--- src/rtl/uart_loopback_engine.sv ---
// Hardware echo stage: pops bytes from the UART RX FIFO, optionally upper-cases them and
// expands CR into CR LF, then pushes them into the TX FIFO under the TX full flag.
module uart_loopback_engine #(
    parameter bit          CR_EXPAND   = 1'b1,
    parameter bit          UPPERCASE   = 1'b0,
    parameter int unsigned COUNT_WIDTH = 16
) (
    input  logic                   clk,
    input  logic                   reset,
    input  logic                   enable,
    input  logic                   clear_count,
    input  logic [7:0]             rx_data_in,
    input  logic                   rx_data_present,
    output logic                   rx_read_ack,
    output logic [7:0]             tx_data_out,
    output logic                   tx_write,
    input  logic                   tx_buffer_full,
    output logic                   busy,
    output logic                   tx_stall,
    output logic [COUNT_WIDTH-1:0] byte_count
);

    typedef enum logic [1:0] {StIdle, StSend, StLf, StGap} state_e;

    state_e                 state_q, state_d;
    logic [7:0]             byte_q, byte_d;
    logic                   pend_lf_q, pend_lf_d;
    logic                   ack_q, ack_d;
    logic [7:0]             tx_data_q, tx_data_d;
    logic                   tx_write_q, tx_write_d;
    logic                   busy_q, busy_d;
    logic                   stall_q, stall_d;
    logic [COUNT_WIDTH-1:0] count_q, count_d;

    // Lower-case ASCII letters map to upper case when UPPERCASE is set.
    function automatic logic [7:0] xform(input logic [7:0] b);
        if (UPPERCASE && (b >= 8'h61) && (b <= 8'h7A)) begin
            return b - 8'h20;
        end
        return b;
    endfunction

    // Next-state and registered-output logic for the pop/push sequencer.
    always_comb begin
        state_d    = state_q;
        byte_d     = byte_q;
        pend_lf_d  = pend_lf_q;
        ack_d      = 1'b0;
        tx_data_d  = tx_data_q;
        tx_write_d = 1'b0;
        stall_d    = 1'b0;
        unique case (state_q)
            StIdle: begin
                if (enable && rx_data_present) begin
                    byte_d    = xform(rx_data_in);
                    pend_lf_d = CR_EXPAND && (rx_data_in == 8'h0D);
                    ack_d     = 1'b1;
                    state_d   = StSend;
                end
            end
            StSend, StLf: begin
                if (!tx_buffer_full) begin
                    tx_write_d = 1'b1;
                    tx_data_d  = (state_q == StLf) ? 8'h0A : byte_q;
                    state_d    = StGap;
                end else begin
                    stall_d = 1'b1;
                end
            end
            StGap: begin
                // Idle cycle lets the TX full flag catch up with the push just made.
                if (pend_lf_q) begin
                    pend_lf_d = 1'b0;
                    state_d   = StLf;
                end else begin
                    state_d = StIdle;
                end
            end
            default: state_d = StIdle;
        endcase
        busy_d = (state_d != StIdle);
    end

    // Byte counter: counts each cycle tx_write is high; clear has priority.
    always_comb begin
        count_d = count_q;
        if (clear_count) begin
            count_d = '0;
        end else if (tx_write_q) begin
            count_d = count_q + 1'b1;
        end
    end

    // State and output registers, cleared asynchronously.
    always_ff @(posedge clk or posedge reset) begin
        if (reset) begin
            state_q    <= StIdle;
            byte_q     <= 8'h00;
            pend_lf_q  <= 1'b0;
            ack_q      <= 1'b0;
            tx_data_q  <= 8'h00;
            tx_write_q <= 1'b0;
            busy_q     <= 1'b0;
            stall_q    <= 1'b0;
            count_q    <= '0;
        end else begin
            state_q    <= state_d;
            byte_q     <= byte_d;
            pend_lf_q  <= pend_lf_d;
            ack_q      <= ack_d;
            tx_data_q  <= tx_data_d;
            tx_write_q <= tx_write_d;
            busy_q     <= busy_d;
            stall_q    <= stall_d;
            count_q    <= count_d;
        end
    end

    assign rx_read_ack = ack_q;
    assign tx_data_out = tx_data_q;
    assign tx_write    = tx_write_q;
    assign busy        = busy_q;
    assign tx_stall    = stall_q;
    assign byte_count  = count_q;

endmodule

--- config.mk ---
export PLATFORM = ihp-sg13g2
export DESIGN_NAME = uart_loopback_engine
export DESIGN_NICKNAME = d
export VERILOG_FILES = /design/src/rtl/uart_loopback_engine.sv
export SDC_FILE = /design/constraint.sdc
export NUM_CORES = 1
export LEC_CHECK = 0
export BUFFER_PORTS_ARGS = -buffer_cell sg13g2_buf_4
export CAP_MARGIN = 40
export CORE_MARGIN = 20
export CORE_UTILIZATION = 58
export DETAILED_ROUTE_END_ITERATION = 10
export PLACE_DENSITY = 0.89
export SYNTH_ARGS = -nofsm -noshare
export SYNTH_HDL_FRONTEND = slang
export SYNTH_SLANG_ARGS = --single-unit
--- constraint.sdc ---
create_clock -name clk -period 2.3 [get_ports clk]
set_clock_uncertainty 0.2 [all_clocks]
set_input_delay 0.115 -clock clk [delete_from_list [all_inputs] [get_ports clk]]
set_output_delay 0.115 -clock clk [all_outputs]
set_load 0.01 [all_outputs]
--- ihp-sg13g2_excerpts/config.mk ---
# Some lines of ihp-sg13g2/config.mk
# The design's config.mk overrides what is set with ?=.
export DONT_USE_CELLS += \
sg13g2_lgcp_1 \
sg13g2_sighold \
sg13g2_slgcp_1 \
sg13g2_dfrbp_2
export IO_PLACER_V ?= Metal2
export IO_PLACER_H ?= Metal3
export MIN_ROUTING_LAYER    ?= Metal2
export MAX_ROUTING_LAYER    ?= Metal5
--- ihp-sg13g2_excerpts/tech.lef ---
# Some lines of ihp-sg13g2/lef/sg13g2_tech.lef
LAYER Metal1
  TYPE ROUTING ;
  DIRECTION HORIZONTAL ;
  PITCH 0.42 ;
  WIDTH 0.16 ;
END Metal1
LAYER Metal2
  TYPE ROUTING ;
  DIRECTION VERTICAL ;
  PITCH 0.48 ;
  WIDTH 0.20 ;
END Metal2
LAYER Metal3
  TYPE ROUTING ;
  DIRECTION HORIZONTAL ;
  PITCH 0.42 ;
  WIDTH 0.20 ;
END Metal3
LAYER Metal4
  TYPE ROUTING ;
  DIRECTION VERTICAL ;
  PITCH 0.48 ;
  WIDTH 0.20 ;
END Metal4
LAYER Metal5
  TYPE ROUTING ;
  DIRECTION HORIZONTAL ;
  PITCH 0.42 ;
  WIDTH 0.20 ;
END Metal5
# Some lines of ihp-sg13g2/lef/sg13g2_stdcell.lef
SITE CoreSite
  CLASS CORE ;
  SIZE 0.48 BY 3.78 ;
END CoreSite
--- ihp-sg13g2_excerpts/setRC.tcl ---
# Some lines of ihp-sg13g2/setRC.tcl
# Resistance in kohm and capacitance in pF, per um of wire. Final timing uses extracted values instead.
set_layer_rc -layer Metal2 -resistance 2.53519E-03 -capacitance 1.69121E-04
set_layer_rc -layer Metal3 -resistance 1.54329E-03 -capacitance 1.82832E-04
set_layer_rc -layer Metal4 -resistance 6.31424E-04 -capacitance 1.66454E-04
set_layer_rc -layer Metal5 -resistance 6.84051E-04 -capacitance 8.57431E-05
set_wire_rc -signal -resistance 2.07259E-03 -capacitance 1.73072E-04
set_wire_rc -clock -resistance 2.48603E-03 -capacitance 1.44812E-04
--- ihp-sg13g2_excerpts/cells.lib ---
/* Parts of the Liberty data used for synthesis and timing (excerpt, values as in the source).
   Cells: for some kinds of gate, the type with the most total area after synthesis of run 1. Some
   cells of the worst setup path after layout of run 1 are included. Some of that path's arcs have
   their delay table, with only the index points near the path's slews and loads. Of an arc's
   conditions, only those that set its delay on the path are kept. Further tables are examples, with
   their first few index points only. Other cells, attributes and tables are omitted. */
/* ihp-sg13g2/lib/sg13g2_stdcell_typ_1p20V_25C.lib */
library (sg13g2_stdcell_typ_1p20V_25C) {
  delay_model : table_lookup;
  capacitive_load_unit (1,pf);
  leakage_power_unit : "1pW";
  time_unit : "1ns";
  voltage_unit : "1V";
  nom_temperature : 25;
  nom_voltage : 1.2;
  operating_conditions (sg13g2_stdcell_typ_1p20V_25C) {
    process : 1;
    temperature : 25;
    voltage : 1.2;
  }
  power_lut_template (POWER_7x7ds1) {
    variable_1 : input_transition_time;
    variable_2 : total_output_net_capacitance;
  }
  lu_table_template (TIMING_DELAY_7x7ds1) {
    variable_1 : input_net_transition;
    variable_2 : total_output_net_capacitance;
  }
  power_lut_template (passive_POWER_7x1ds1) {
    variable_1 : input_transition_time;
  }
  cell (sg13g2_a22oi_1) {
    area : 10.8486;
    cell_leakage_power : 138.865;
    pin (Y) {
      direction : "output";
      function : "!((A1*A2)+(B1*B2))";
    }
    pin (A1) {
      direction : "input";
      capacitance : 0.00310361;
    }
    pin (A2) {
      direction : "input";
      capacitance : 0.00309569;
    }
    pin (B1) {
      direction : "input";
      capacitance : 0.00303787;
    }
    pin (B2) {
      direction : "input";
      capacitance : 0.00301539;
    }
  }
  cell (sg13g2_buf_1) {
    area : 7.2576;
    pin (X) {
      direction : "output";
      function : "A";
      timing () {
        related_pin : "A";
        timing_sense : positive_unate;
        timing_type : combinational;
        cell_rise (TIMING_DELAY_7x7ds1) {
          index_1 ("0.174, 0.3294, 0.6408");
          index_2 ("0.039, 0.0648");
          values ( \
            "0.214343, 0.286279", \
            "0.246186, 0.317797", \
            "0.292117, 0.363637" \
          );
        }
      }
    }
    pin (A) {
      direction : "input";
      capacitance : 0.00226339;
    }
  }
  cell (sg13g2_buf_4) {
    area : 14.5152;
    pin (X) {
      direction : "output";
      function : "A";
      timing () {
        related_pin : "A";
        timing_sense : positive_unate;
        timing_type : combinational;
        cell_rise (TIMING_DELAY_7x7ds1) {
          index_1 ("0.0186, 0.0966");
          index_2 ("0.001, 0.0936, 0.156");
          values ( \
            "0.0708627, 0.146472, 0.190494", \
            "0.112562, 0.189354, 0.233147" \
          );
        }
      }
    }
    pin (A) {
      direction : "input";
      capacitance : 0.00370215;
    }
  }
  cell (sg13g2_dfrbpq_1) {
    area : 48.9888;
    cell_leakage_power : 510.516;
    pin (Q) {
      direction : "output";
      function : "IQ";
    }
    pin (CLK) {
      direction : "input";
      capacitance : 0.00276968;
      internal_power () {
        rise_power (passive_POWER_7x1ds1) {
          index_1 ("0.0186, 0.0966, 0.174");
          values ( \
            "0.0110468, 0.0106605, 0.0106869" \
          );
        }
      }
    }
    pin (D) {
      direction : "input";
      capacitance : 0.00141962;
    }
    pin (RESET_B) {
      direction : "input";
      capacitance : 0.00508666;
    }
    ff (IQ,IQN) {
      clear : "RESET_B'";
      clocked_on : "CLK";
      next_state : "D";
    }
  }
  cell (sg13g2_dlygate4sd3_1) {
    area : 16.3296;
    pin (X) {
      direction : "output";
      function : "A";
      timing () {
        related_pin : "A";
        timing_sense : positive_unate;
        timing_type : combinational;
        cell_rise (TIMING_DELAY_7x7ds1) {
          index_1 ("0.0186, 0.0966");
          index_2 ("0.001, 0.0234");
          values ( \
            "0.345051, 0.422955", \
            "0.385669, 0.463611" \
          );
        }
      }
    }
    pin (A) {
      direction : "input";
      capacitance : 0.00150175;
    }
  }
  cell (sg13g2_mux2_1) {
    area : 18.144;
    cell_leakage_power : 246.339;
    pin (X) {
      direction : "output";
      function : "(!S*A0)+(S*A1)";
      internal_power () {
        related_pin : "S";
        rise_power (POWER_7x7ds1) {
          index_1 ("0.0186, 0.0966");
          index_2 ("0.001, 0.0234");
          values ( \
            "0.00907677, 0.00945737", \
            "0.00898543, 0.00934673" \
          );
        }
      }
    }
    pin (A0) {
      direction : "input";
      capacitance : 0.00278055;
    }
    pin (A1) {
      direction : "input";
      capacitance : 0.00288461;
    }
    pin (S) {
      direction : "input";
      capacitance : 0.00505031;
    }
  }
  cell (sg13g2_nand2_1) {
    area : 7.2576;
    pin (Y) {
      direction : "output";
      function : "!(A*B)";
      timing () {
        related_pin : "A";
        timing_sense : negative_unate;
        timing_type : combinational;
        cell_fall (TIMING_DELAY_7x7ds1) {
          index_1 ("0.0186, 0.0966, 0.174");
          index_2 ("0.001, 0.0234");
          values ( \
            "0.0301493, 0.124142", \
            "0.0529312, 0.165599", \
            "0.0657727, 0.201198" \
          );
        }
      }
    }
    pin (A) {
      direction : "input";
      capacitance : 0.00288593;
    }
    pin (B) {
      direction : "input";
      capacitance : 0.00297812;
    }
  }
  cell (sg13g2_nand4_1) {
    area : 10.8864;
    pin (Y) {
      direction : "output";
      function : "!(A*B*C*D)";
      timing () {
        related_pin : "A";
        timing_sense : negative_unate;
        timing_type : combinational;
        cell_fall (TIMING_DELAY_7x7ds1) {
          index_1 ("0.174, 0.3294, 0.6408");
          index_2 ("0.001, 0.0234");
          values ( \
            "0.101703, 0.302745", \
            "0.128065, 0.362824", \
            "0.166688, 0.458366" \
          );
        }
      }
    }
    pin (A) {
      direction : "input";
      capacitance : 0.00287103;
    }
    pin (B) {
      direction : "input";
      capacitance : 0.00301034;
    }
    pin (C) {
      direction : "input";
      capacitance : 0.00302907;
    }
    pin (D) {
      direction : "input";
      capacitance : 0.00299934;
    }
  }
  cell (sg13g2_nor2_1) {
    area : 7.2576;
    cell_leakage_power : 82.9235;
    pin (Y) {
      direction : "output";
      function : "!(A+B)";
    }
    pin (A) {
      direction : "input";
      capacitance : 0.00304068;
    }
    pin (B) {
      direction : "input";
      capacitance : 0.00291906;
    }
  }
  cell (sg13g2_nor3_1) {
    area : 9.072;
    pin (Y) {
      direction : "output";
      function : "!(A+B+C)";
      timing () {
        related_pin : "C";
        timing_sense : negative_unate;
        timing_type : combinational;
        cell_rise (TIMING_DELAY_7x7ds1) {
          index_1 ("0.0186, 0.0966");
          index_2 ("0.0234, 0.039, 0.0648");
          values ( \
            "0.255903, 0.392517, 0.618077", \
            "0.28532, 0.42247, 0.648649" \
          );
        }
      }
    }
    pin (A) {
      direction : "input";
      capacitance : 0.00301098;
    }
    pin (B) {
      direction : "input";
      capacitance : 0.00302226;
    }
    pin (C) {
      direction : "input";
      capacitance : 0.00289876;
    }
  }
  cell (sg13g2_o21ai_1) {
    area : 9.072;
    pin (Y) {
      direction : "output";
      function : "!((A1+A2)*B1)";
      timing () {
        related_pin : "B1";
        timing_sense : negative_unate;
        timing_type : combinational;
        when : "(!A1 * A2)";
        cell_rise (TIMING_DELAY_7x7ds1) {
          index_1 ("0.0966, 0.174, 0.3294");
          index_2 ("0.001, 0.0234");
          values ( \
            "0.049992, 0.147256", \
            "0.0625123, 0.18345", \
            "0.0802571, 0.241576" \
          );
        }
      }
    }
    pin (A1) {
      direction : "input";
      capacitance : 0.00337155;
    }
    pin (A2) {
      direction : "input";
      capacitance : 0.0033406;
    }
    pin (B1) {
      direction : "input";
      capacitance : 0.00320963;
    }
  }
  cell (sg13g2_xor2_1) {
    area : 14.5152;
    cell_leakage_power : 184.817;
    pin (X) {
      direction : "output";
      function : "(A^B)";
    }
    pin (A) {
      direction : "input";
      capacitance : 0.00574527;
    }
    pin (B) {
      direction : "input";
      capacitance : 0.00513561;
    }
  }
}
Cells and area after synthesis of run 1, for the excerpt's cell types --
Instances and area:
- dfrbpq_1 | number 39, area 1910.6 µm²
- mux2_1 | number 9, area 163.3 µm²
- nor2_1 | number 15, area 108.9 µm²
- a22oi_1 | number 10, area 108.5 µm²
- xor2_1 | number 6, area 87.1 µm²
- o21ai_1 | number 9, area 81.6 µm²
- nand4_1 | number 7, area 76.2 µm²
- nand2_1 | number 8, area 58.1 µm²
- buf_1 | number 4, area 29.0 µm²
- buf_4 | number 1, area 14.5 µm²
- nor3_1 | number 1, area 9.1 µm²
- other types (17) | number 59, area 606.0 µm²
- total | number 168, area 3252.8 µm²

Cell delays on the worst setup path of the routed design of run 1 --
With extracted wires. A load is pins plus wire; the timer also models wire resistance, so a delay can differ from the table's value at that load.
Start of the path: kind input to register, input arrival 0.1150 ns
Arc by arc:
- dlygate4sd3_1 | timing arc A to X, edge in and out rise to rise, wire delay to the input 0.0001 ns, input slew 0.0002 ns, load 0.0062 pF, cell delay 0.3535 ns, output arrival 0.4686 ns
- buf_4 | timing arc A to X, edge in and out rise to rise, wire delay to the input 0.0001 ns, input slew 0.0457 ns, load 0.0068 pF, cell delay 0.0900 ns, output arrival 0.5587 ns
- nand2_1 | timing arc A to Y, edge in and out rise to fall, wire delay to the input 0.0001 ns, input slew 0.0256 ns, load 0.0090 pF, cell delay 0.0663 ns, output arrival 0.6251 ns
- nor3_1 | timing arc C to Y, edge in and out fall to rise, wire delay to the input 0.0001 ns, input slew 0.0616 ns, load 0.0251 pF, cell delay 0.2867 ns, output arrival 0.9118 ns
- buf_1 | timing arc A to X, edge in and out rise to rise, wire delay to the input 0.0004 ns, input slew 0.3378 ns, load 0.0431 pF, cell delay 0.2584 ns, output arrival 1.1707 ns
- nand4_1 | timing arc A to Y, edge in and out rise to fall, wire delay to the input 0.0007 ns, input slew 0.1816 ns, load 0.0047 pF, cell delay 0.1362 ns, output arrival 1.3075 ns
- o21ai_1 | timing arc B1 to Y, edge in and out fall to rise, wire delay to the input 0.0000 ns, input slew 0.1101 ns, load 0.0037 pF, cell delay 0.0644 ns, output arrival 1.3720 ns
At the end point: arrival 1.3720 ns, required time 2.1915 ns, path slack 0.8195 ns

==> results.md, run 1 <==
- IO Count: 42
- First-pass GRT wire length: 10.0 mm
- Commonest non-fill, non-tap cell in the layout: buf_4
- Syn Area/Cell: just under 20 sq um
- Syn_nets: 182
- Comb pwr share: a little over a fifth
- Antenna diodes: 0
- Metal4 wire len: ~230 microns
- Synthesis-to-finish area growth: 28.6%
- TritonCTS buffer count: 9
- Vias post-DR: 1489
- VDD IR max: 1.94 mV
- Antenna Nets Post-Route: 0
- Clock tree buffer depth: 2
- Sum Neg Setup Slack: 0 ps
- Post-synthesis cell count: 168
- Die H: 115 microns
- Static Leak: 110 nW
- WL Metal3: 2.47 mm
- Max-fanout violation count: 0
- Net count, final: 250
- Seq pwr share: a little under two thirds
- H-tree levels: 3
- Total global routing overflow: 0
- Critical path peak fanout: 8
- DRT Metal2 WL: 3.55 mm
- Critical path startpoint category: input pin
- Iter 0 DRT Violations: about 150
- Endpoints failing hold: 0
- Minimum clock period: 1480 ps
- Final setup vio count: 0
- Skew-Pair Late Insertion Delay: 220 ps
- Routability cong.: 0.515
- Max_cap viols: 0
- Share of cells above drive strength 1: 22.1%
- Initial antenna violation count: 0
- DRT Wirelength: between 6 and 7 mm
- Largest net degree at the start of global routing: 9
- Vias in the first global route: 1481
- Num tapcells: 0
- Synth Register Bits: 39
- CTS sink count: 39
- Clock Power Share: between 10% and 20%
- Period utilization: approximately 64%
- IO Port Bufs: 41
- Worst EP arrival: 1370 ps
- Initial Util: 60.9%
- Power per cell area: 476 nW/um^2
- Net Sw Frac: 21.3%
- Commonest cells after routing, fill and taps aside: 50 x buf_4, 39 x dfrbpq_1, 15 x nor2_1, 12 x dlygate4sd3_1, 12 x buf_1
- Hpwl dp: between 4 and 5 mm
- Synth cell types: 28
- Synthesized area: 3250 sq um
- Yosys warning count: 1
- Max layer used: Metal4
- Die Area: 13200 sq um
- Gr usage total: 7.14%
- NetSw: 424 uW
- Int Pwr: 1.56 mW
- Overall power: between 1.5 and 2 mW
- Vias per inst: 6.34
- Rows: 19
- # DRC: 0
- CP endpoint kind: register
- Status: completed
- Fmax: around 0.68 GHz
- Pins Over Slew Limit: 0
- Fin util: 78.3%
- Sequential element share of the synthesized area: 58.7%
- Clock Tree Root: buf_4
- Slew of the pin with the lowest slew margin: 338 ps
- Slew HR: around 87%
- Worst-path clk slew: 40 ps
- Crit path kind: in -> reg
- Hold Path Class: in -> async
- Post-route setup slack: 820 ps
- Die W: 115 microns
- CTS tree: done
- Register-to-register setup slack: 920 ps
- Place WS: 931 ps
- RSZ-0062 raised after global routing: false
- Pre-antenna DRT Iters: 4
- Total core area: between 5000 and 6000 sq um
- WP data required: 2190 ps
- Post-DR wirelength/cell: 26.6 microns
## timing repair
item | 4_1_cts | 5_1_grt
gates resized for setup | 0 | 0
hold buffers | 12 | 0
endpoints found under the setup margin | 0 | 0
setup buffers | 0 | 0
hold endpoints to repair | 18 | 0
## metrics by stage
| stage | std cells | cell area, sq um | hold slack, ps |
|---|---|---|---|
| 2_1_floorplan | 168 | 3250 | -29.1 |
| 3_3_place_gp | 213 | 3850 | 70.6 |
| 3_5_place_dp | 213 | 3850 | 71.7 |
| 4_1_cts | 235 | 4180 | 17.0 |
| 5_1_grt | 235 | 4180 | 24.5 |
| 6_report | 235 | 4180 | 23.2 |
## layer usage
metal / vias to the layer above / GRT usage [%]
Metal1: 744 / -
Metal2: 693 / 20.6
Metal3: 52 / 9.30
Metal4: 0 / 0.149
Metal5: - / 0
## power groups by stage
stage	clock (mW)	combinational (mW)	sequential, mW
2_1_floorplan	0	0.240	1.26
3_3_place_gp	0	0.408	1.26
3_5_place_dp	0	0.424	1.27
4_1_cts	0.292	0.438	1.26
5_1_grt	0.317	0.480	1.28
6_report	0.288	0.438	1.26
## state kept, by name (all words and copies together), names as in the netlist
register and count:
tx_data_out 8, byte_q 8, tx_stall 1, rx_read_ack 1, byte_count 16, busy 1, state_q 2, tx_write 1
pend_lf_q 1
## worst paths after layout
kind	start	depth (start not counted)	to
setup / recovery	enable	7	pend_lf_q
setup reg to reg	byte_count[0]	5	byte_count[13]
hold reg to reg	byte_q[2]	1	byte_q[2]
max in group asynchronous	reset	4	byte_count[13]
min in group clk	rx_data_present	4	byte_q[3]
hold / removal	reset	2	tx_data_out[1]
## final cells by class
cell class	count	area, sq um
Fill cell	191	1160
Clock inverter	1	5.44
Inverter	9	49.0
Clock buffer	9	131
Sequential cell	39	1910
Multi-Input combinational cell	112	1210
Timing Repair Buffer	65	878
## critical path, cell delays in order
cell and delay, ps:
dlygate4sd3_1 350, buf_4 90, nand2_1 70, nor3_1 290
buf_1 260, nand4_1 140, o21ai_1 60
## cell usage after synthesis, drive strengths merged
library cell | n | area [sq um]
dfrbpq | 39 | 1910
nor2b | 9 | 81.6
xnor2 | 5 | 72.6
buf | 8 | 85.3
mux2 | 9 | 163
a21oi | 5 | 45.4
a21o | 5 | 63.5
nor2 | 15 | 109
inv | 9 | 49.0
nor4 | 1 | 10.9
a22oi | 10 | 108
nand4 | 7 | 76.2
and4 | 2 | 30.8
or3 | 5 | 63.5
nand3 | 4 | 36.3
xor2 | 6 | 87.1
and3 | 1 | 12.7
or2 | 4 | 36.3
nand2 | 8 | 58.1
o21ai | 9 | 81.6
and2 | 2 | 18.1
nor3 | 2 | 25.4
nand2b | 3 | 27.2
## logic make-up after synthesis
family	synth area share (%)
buffers and inverters	4.13
AND/OR/NAND/NOR	18.0
XOR/XNOR	4.91
multiplexers	5.02
flip-flops	58.7
AO/OA/AOI/OAI	9.19
(Power assumes the default switching activity.)
==> inputs of run 2 (changes only) <==
--- a/config.mk
+++ b/config.mk
@@ -5,12 +5,13 @@
 export SDC_FILE = /design/constraint.sdc
 export NUM_CORES = 1
 export LEC_CHECK = 0
+export ABC_AREA = 1
 export BUFFER_PORTS_ARGS = -buffer_cell sg13g2_buf_4
 export CAP_MARGIN = 40
 export CORE_MARGIN = 20
-export CORE_UTILIZATION = 58
+export CORE_UTILIZATION = 53
 export DETAILED_ROUTE_END_ITERATION = 10
-export PLACE_DENSITY = 0.89
+export PLACE_DENSITY = 0.84
 export SYNTH_ARGS = -nofsm -noshare
 export SYNTH_HDL_FRONTEND = slang
 export SYNTH_SLANG_ARGS = --single-unit
==> constraint.sdc (replaced) <==
create_clock -name clk -period 1.4 [get_ports clk]
set_clock_uncertainty 0.2 [all_clocks]
set_input_delay 0.07 -clock clk [delete_from_list [all_inputs] [get_ports clk]]
set_output_delay 0.07 -clock clk [all_outputs]
set_load 0.01 [all_outputs]
==> results.md, run 2 <==
- Yosys warning count: 1
- Hpwl dp: just under 4 mm
- Synthesis-to-finish area growth: 31.5%
- Post-DR wirelength/cell: 19.9 microns
- First-pass GRT wire length: ~8 mm
- Most common cell in the netlist: dfrbpq_1
- Vias post-DR: 1254
- # DRC: 0
- Clock tree buffer depth: 2
- Synth top cells by count: 39 x dfrbpq_1, 32 x nand2_1, 31 x inv_1, 21 x nor2_1, 17 x o21ai_1
- Crit-path max cell delay: 350 ps
- Buf/Inv on CP: 2
- Slew HR: 91.3%
- CTS sink count: 39
- Post-synthesis cell count: 181
- Gr usage total: 5.49%
- Worst EP arrival: 1220 ps
- Syn_nets: 195
- Minimum clock period: 1320 ps
- Sequential element share of the synthesized area: 63.1%
- Initial antenna violation count: 0
- Critical Path, Cell by Cell: dlygate4sd3_1, buf_4, nor2_2, nor2_2, nand2_2, nor3_2, nand3_1, nand2b_2, nor2b_2
- Skew-Pair Late Insertion Delay: 220 ps
- Initial Util: 56.0%
- Static Leak: between 100 and 150 nW
- Clock Tree Root: buf_4
- Synthesized area: 3030 sq um
- DRT Wirelength: ~4.9 mm
- CTS tree: done
- Num tapcells: 0
- Share of cells above drive strength 1: 25.0%
- Pins Over Slew Limit: 0
- Most used cell, CP: nor2_2
- NetSw: roughly 620 uW
- WP data required: 1300 ps
- Max_cap viols: 0
- Max-fanout violation count: 0
- Highest-delay cell along the critical path: dlygate4sd3_1
- Syn Area/Cell: 16.7 sq um
- Vias in the first global route: 1251
- Commonest non-fill, non-tap cell in the layout: buf_4
- Seq pwr share: approximately two thirds
- Top cell type's share of synthesized area: 63.1%
- CP endpoint kind: register
- Dominant synthesized flop cell: dfrbpq_1
- Sum Neg Setup Slack: 0 ps
- Status: completed
- Rows: 19
- Finished Layout Cells: 248
- H-tree levels: 3
- RSZ-0062 raised after global routing: false
- Final setup vio count: 0
- Total core area: 5410 sq um
- Vias per inst: 5.06
- Largest net degree at the start of global routing: 9
- Net count, final: 263
- TritonCTS buffer count: 9
- Total global routing overflow: 0
- Antenna Nets Post-Route: 0
- Hold Path Class: in -> reg
- VDD IR max: 5.99 mV
- IO Count: 42
- Clock Power Share: between 10% and 20%
- Worst-path clk slew: 40 ps
- Critical path startpoint category: input pin
- Critical path's top delay family: simple AND/OR/NAND/NOR gates
- Commonest cells after routing, fill and taps aside: 50 x buf_4, 39 x dfrbpq_1, 32 x inv_1, 31 x nand2_1, 21 x nor2_1
- Period utilization: between 90% and 100%
- Fillcell total: 229
- Critical path peak fanout: 7
- Iter 0 DRT Violations: 54
- IO Port Bufs: ~40
- Endpoints failing hold: 0
- Placed Cells: 227
- Fmax: about 0.76 GHz
- Die W: 116 microns
- Largest register FFs: 16
- Die H: 116 microns
- Slew of the pin with the lowest slew margin: 218 ps
- Die Area: 13400 sq um
- Net Sw Frac: 20.2%
- Pre-antenna DRT Iters: 4
- Synth Register Bits: 39
- Power per cell area: between 700 and 800 nW/um^2
- Crit path kind: in -> reg
- Top cells by area, synth: dfrbpq_1 63%, nand2_1 7.7%, inv_1 5.6%
- Area leader, netlist: dfrbpq_1
- Synth cell types: 23
- Int Pwr: 2.45 mW
- Comb pwr share: 20.1%
- Postcts setup bufs: 0
- Antenna diodes: 0
- Routability cong.: 0.534
==> run 2: timing repair <==
item	4_1_cts	5_1_grt
hold buffers	11	0
resized for setup	0	1
hold endpoints to repair	33	0
endpoints found under the setup margin	0	2
==> run 2: worst reg2reg max path: stages, from the launching register on <==
cell	delay (ps)
dfrbpq_1	230
nand2_2	70
nor2_2	100
nand2_2	100
nor3_2	170
nand3_1	150
nand2b_2	50
nor2b_2	90
==> run 2: final timing paths <==
path | to | depth (start not counted) | slack [ps] | from
setup / recovery | byte_count[15] | 9 | 80 | clear_count
hold / removal | state_q[0] | 4 | 10 | enable
setup reg to reg | byte_count[15] | 7 | 130 | byte_count[0]
hold reg to reg | tx_data_out[6] | 2 | 100 | tx_data_out[6]
max in group asynchronous | tx_data_out[0] | 5 | 340 | reset
min in group asynchronous | tx_write | 3 | 290 | reset
==> run 2: layout make-up <==
| cell class | count | area [sq um] | area share (%) |
|---|---|---|---|
| Clock buffer | 9 | 131 | 3.28 |
| Multi-Input combinational cell | 108 | 931 | 23.4 |
| Inverter | 31 | 169 | 4.23 |
| Timing Repair Buffer | 60 | 838 | 21.0 |
| Clock inverter | 1 | 5.44 | 0.137 |
| Sequential cell | 39 | 1910 | 48.0 |
==> run 2: power groups by stage <==
stage / clock network [mW] / registers, mW / logic [mW]
floorplan: 0 / 2.03 / 0.296
global route: 0.512 / 2.01 / 0.700
detailed placement: 0 / 2.02 / 0.608
finish: 0.460 / 2.00 / 0.618
global placement: 0 / 2.01 / 0.595
CTS: 0.478 / 2.00 / 0.631
==> run 2: per-layer routing <==
metal   GRT usage, %  vias up  wire, microns
Metal5             0        -              0
Metal4             0        0             56
Metal3          7.71       16           1920
Metal2          15.3      503           2950
Metal1             -      735              -
==> run 2: metrics by stage <==
| stage | hold slack (ps) | total power, mW | utilization, % | cell area, sq um | setup slack [ps] |
|---|---|---|---|---|---|
| after detailed placement | 17.5 | 2.62 | 67.7 | 3670 | 130 |
| after CTS | 2.82 | 3.11 | 73.6 | 3980 | 72.9 |
| final | 11.8 | 3.07 | 73.6 | 3980 | 78.6 |
| after global routing | 47.7 | 3.23 | 73.6 | 3980 | 14.5 |
| after floorplan | -65.6 | 2.33 | - | 3030 | 208 |
| after global placement | 16.5 | 2.61 | 67.7 | 3670 | 181 |
==> run 2: logic make-up (layout without fill, tap and decap cells) <==
kind of cell	count (synthesis)	after routing	share of synthesized area, %
AOI/OAI and AO/OA	24	24	7.48
and+or+nand+nor	84	84	23.1
buffers and inverters	34	101	6.35
DFF	39	39	63.1
==> inputs of run 3 (changes only) <==
--- a/config.mk
+++ b/config.mk
@@ -5,12 +5,12 @@
 export SDC_FILE = /design/constraint.sdc
 export NUM_CORES = 1
 export LEC_CHECK = 0
-export ABC_AREA = 1
 export BUFFER_PORTS_ARGS = -buffer_cell sg13g2_buf_4
 export CAP_MARGIN = 40
 export CORE_MARGIN = 20
-export CORE_UTILIZATION = 53
+export CORE_UTILIZATION = 54
 export DETAILED_ROUTE_END_ITERATION = 10
+export HOLD_SLACK_MARGIN = 0.05
 export PLACE_DENSITY = 0.84
 export SYNTH_ARGS = -nofsm -noshare
 export SYNTH_HDL_FRONTEND = slang
==> results.md, run 3 (synthesized netlist as in run 1, its figures left out) <==
- Antenna diodes: 0
- TritonCTS buffer count: 9
- Num tapcells: 0
- Postcts setup bufs: 0
- Status: completed
- Die H: 118 microns
- Iter 0 DRT Violations: between 80 and 90
- Critical path peak fanout: 8
- Hold Path Class: reg -> reg
- Routability cong.: 0.532
- Critical path startpoint category: register
- Final setup vio count: 0
- Crit path kind: reg -> reg
- DRT Wirelength: roughly 6 mm
- VDD IR max: 12.9 mV
- Share of cells above drive strength 1: around 22%
- Net count, final: 260
- Skew-Pair Late Insertion Delay: 220 ps
- Clock Tree Root: buf_4
- Vias per inst: 5.82
- Die W: 118 microns
- Minimum clock period: between 1000 and 1500 ps
- Die Area: about 14000 sq um
- Vias post-DR: 1426
- Max_cap viols: 0
- Endpoints failing hold: 0
- Static Leak: 117 nW
- Vias in the first global route: roughly 1500
- Worst EP arrival: 1220 ps
- Antenna Nets Post-Route: 0
- CP endpoint kind: register
- Synthesis-to-finish area growth: 31.6%
- Clock tree buffer depth: 2
- Max-fanout violation count: 0
- H-tree levels: 3
- RSZ-0062 raised after global routing: false
- Slew HR: 90.8%
- Hpwl dp: around 4.6 mm
- Placed inst area: 3910 sq um
- IO Count: 42
- Total global routing overflow: 0
- Rows: 19
- Commonest cells after routing, fill and taps aside: 50 x buf_4, 38 x dfrbpq_1, 19 x buf_1, 14 x nor2_1, 14 x dlygate4sd3_1
- IO Port Bufs: slightly above 40
- Post-DR wirelength/cell: 24.4 microns
- CTS sink count: 39
- Slew of the pin with the lowest slew margin: 230 ps
- Initial Util: 58.6%
- # DRC: 0
- Hold Startpoint: pend_lf_q
- Initial antenna violation count: 0
- First-pass GRT wire length: 9.50 mm
- Sum Neg Setup Slack: 0 ps
- Worst setup path start: byte_count[2]
- RR Startpoint: byte_count[2]
- Power per cell area: 776 nW/um^2
- Gr usage total: under 10%
- CTS tree: done
- Post-route cell area: about 4300 sq um
- Largest net degree at the start of global routing: 9
- Largest register FFs: 16
- Total core area: 5550 sq um
- Commonest non-fill, non-tap cell in the layout: buf_4
- WP data required: approximately 1300 ps
- Pre-antenna DRT Iters: 4
- Fmax: 0.754 GHz
- Pins Over Slew Limit: 0
- Period utilization: 94.7%
- Worst-path clk slew: about 40 ps
-- run 3: repair_timing --
| item | CTS | global route |
|---|---|---|
| setup endpoints to repair | 0 | 1 |
| hold buffers | 14 | 0 |
| hold endpoints to repair | 25 | 0 |
| gates resized for setup | 0 | 3 |
-- run 3: power by group --
group | total (mW) | switching, mW | internal (mW)
sequential | 2.05 | 0.125 | 1.92
combinational | 0.797 | 0.345 | 0.452
clock | 0.478 | 0.240 | 0.238
total | 3.32 | 0.711 | 2.61
-- run 3: per-layer routing --
metal / track usage (%) / wire length, microns
Metal2: 17.4 / 3500
Metal3: 8.40 / 2370
Metal4: 0 / 102
Metal5: 0 / 0
-- run 3: worst paths after layout --
| path | slack [ps] | endpoint | cells after the start |
|---|---|---|---|
| min reg2reg | 100 | pend_lf_q | 2 |
| max | 70 | byte_count[12] | 5 |
| max in group asynchronous | 380 | byte_count[10] | 4 |
| min in group asynchronous | 330 | tx_data_out[4] | 3 |
| max reg2reg | 70 | byte_count[12] | 5 |
| min | 100 | pend_lf_q | 2 |
-- run 3: layout make-up --
cell class                 count  area (sq um)
inverter                       9          49.0
sequential                    39          1910
clock buffer                   9           131
timing repair buffer          75           971
clock inverter                 1          5.44
fill                         218          1270
multi-input combinational    112          1210
-- run 3: critical path, stage by stage, from the launching register on --
cell and delay [ps]:
dfrbpq_1 230, and4_2 240, nand4_1 120, buf_1 170, or3_1 170, a21oi_1 70
-- run 3: through the flow --
step	util (%)	power (mW)	cells	setup WS [ps]	hold WS [ps]
floorplan	-	2.46	168	180	-74.1
global placement	70.4	2.77	221	135	14.1
detailed placement	70.4	2.81	221	105	20.3
CTS	77.0	3.33	245	33.6	100
global route	77.1	3.46	245	8.73	121
finish	77.1	3.32	245	74.4	97.8
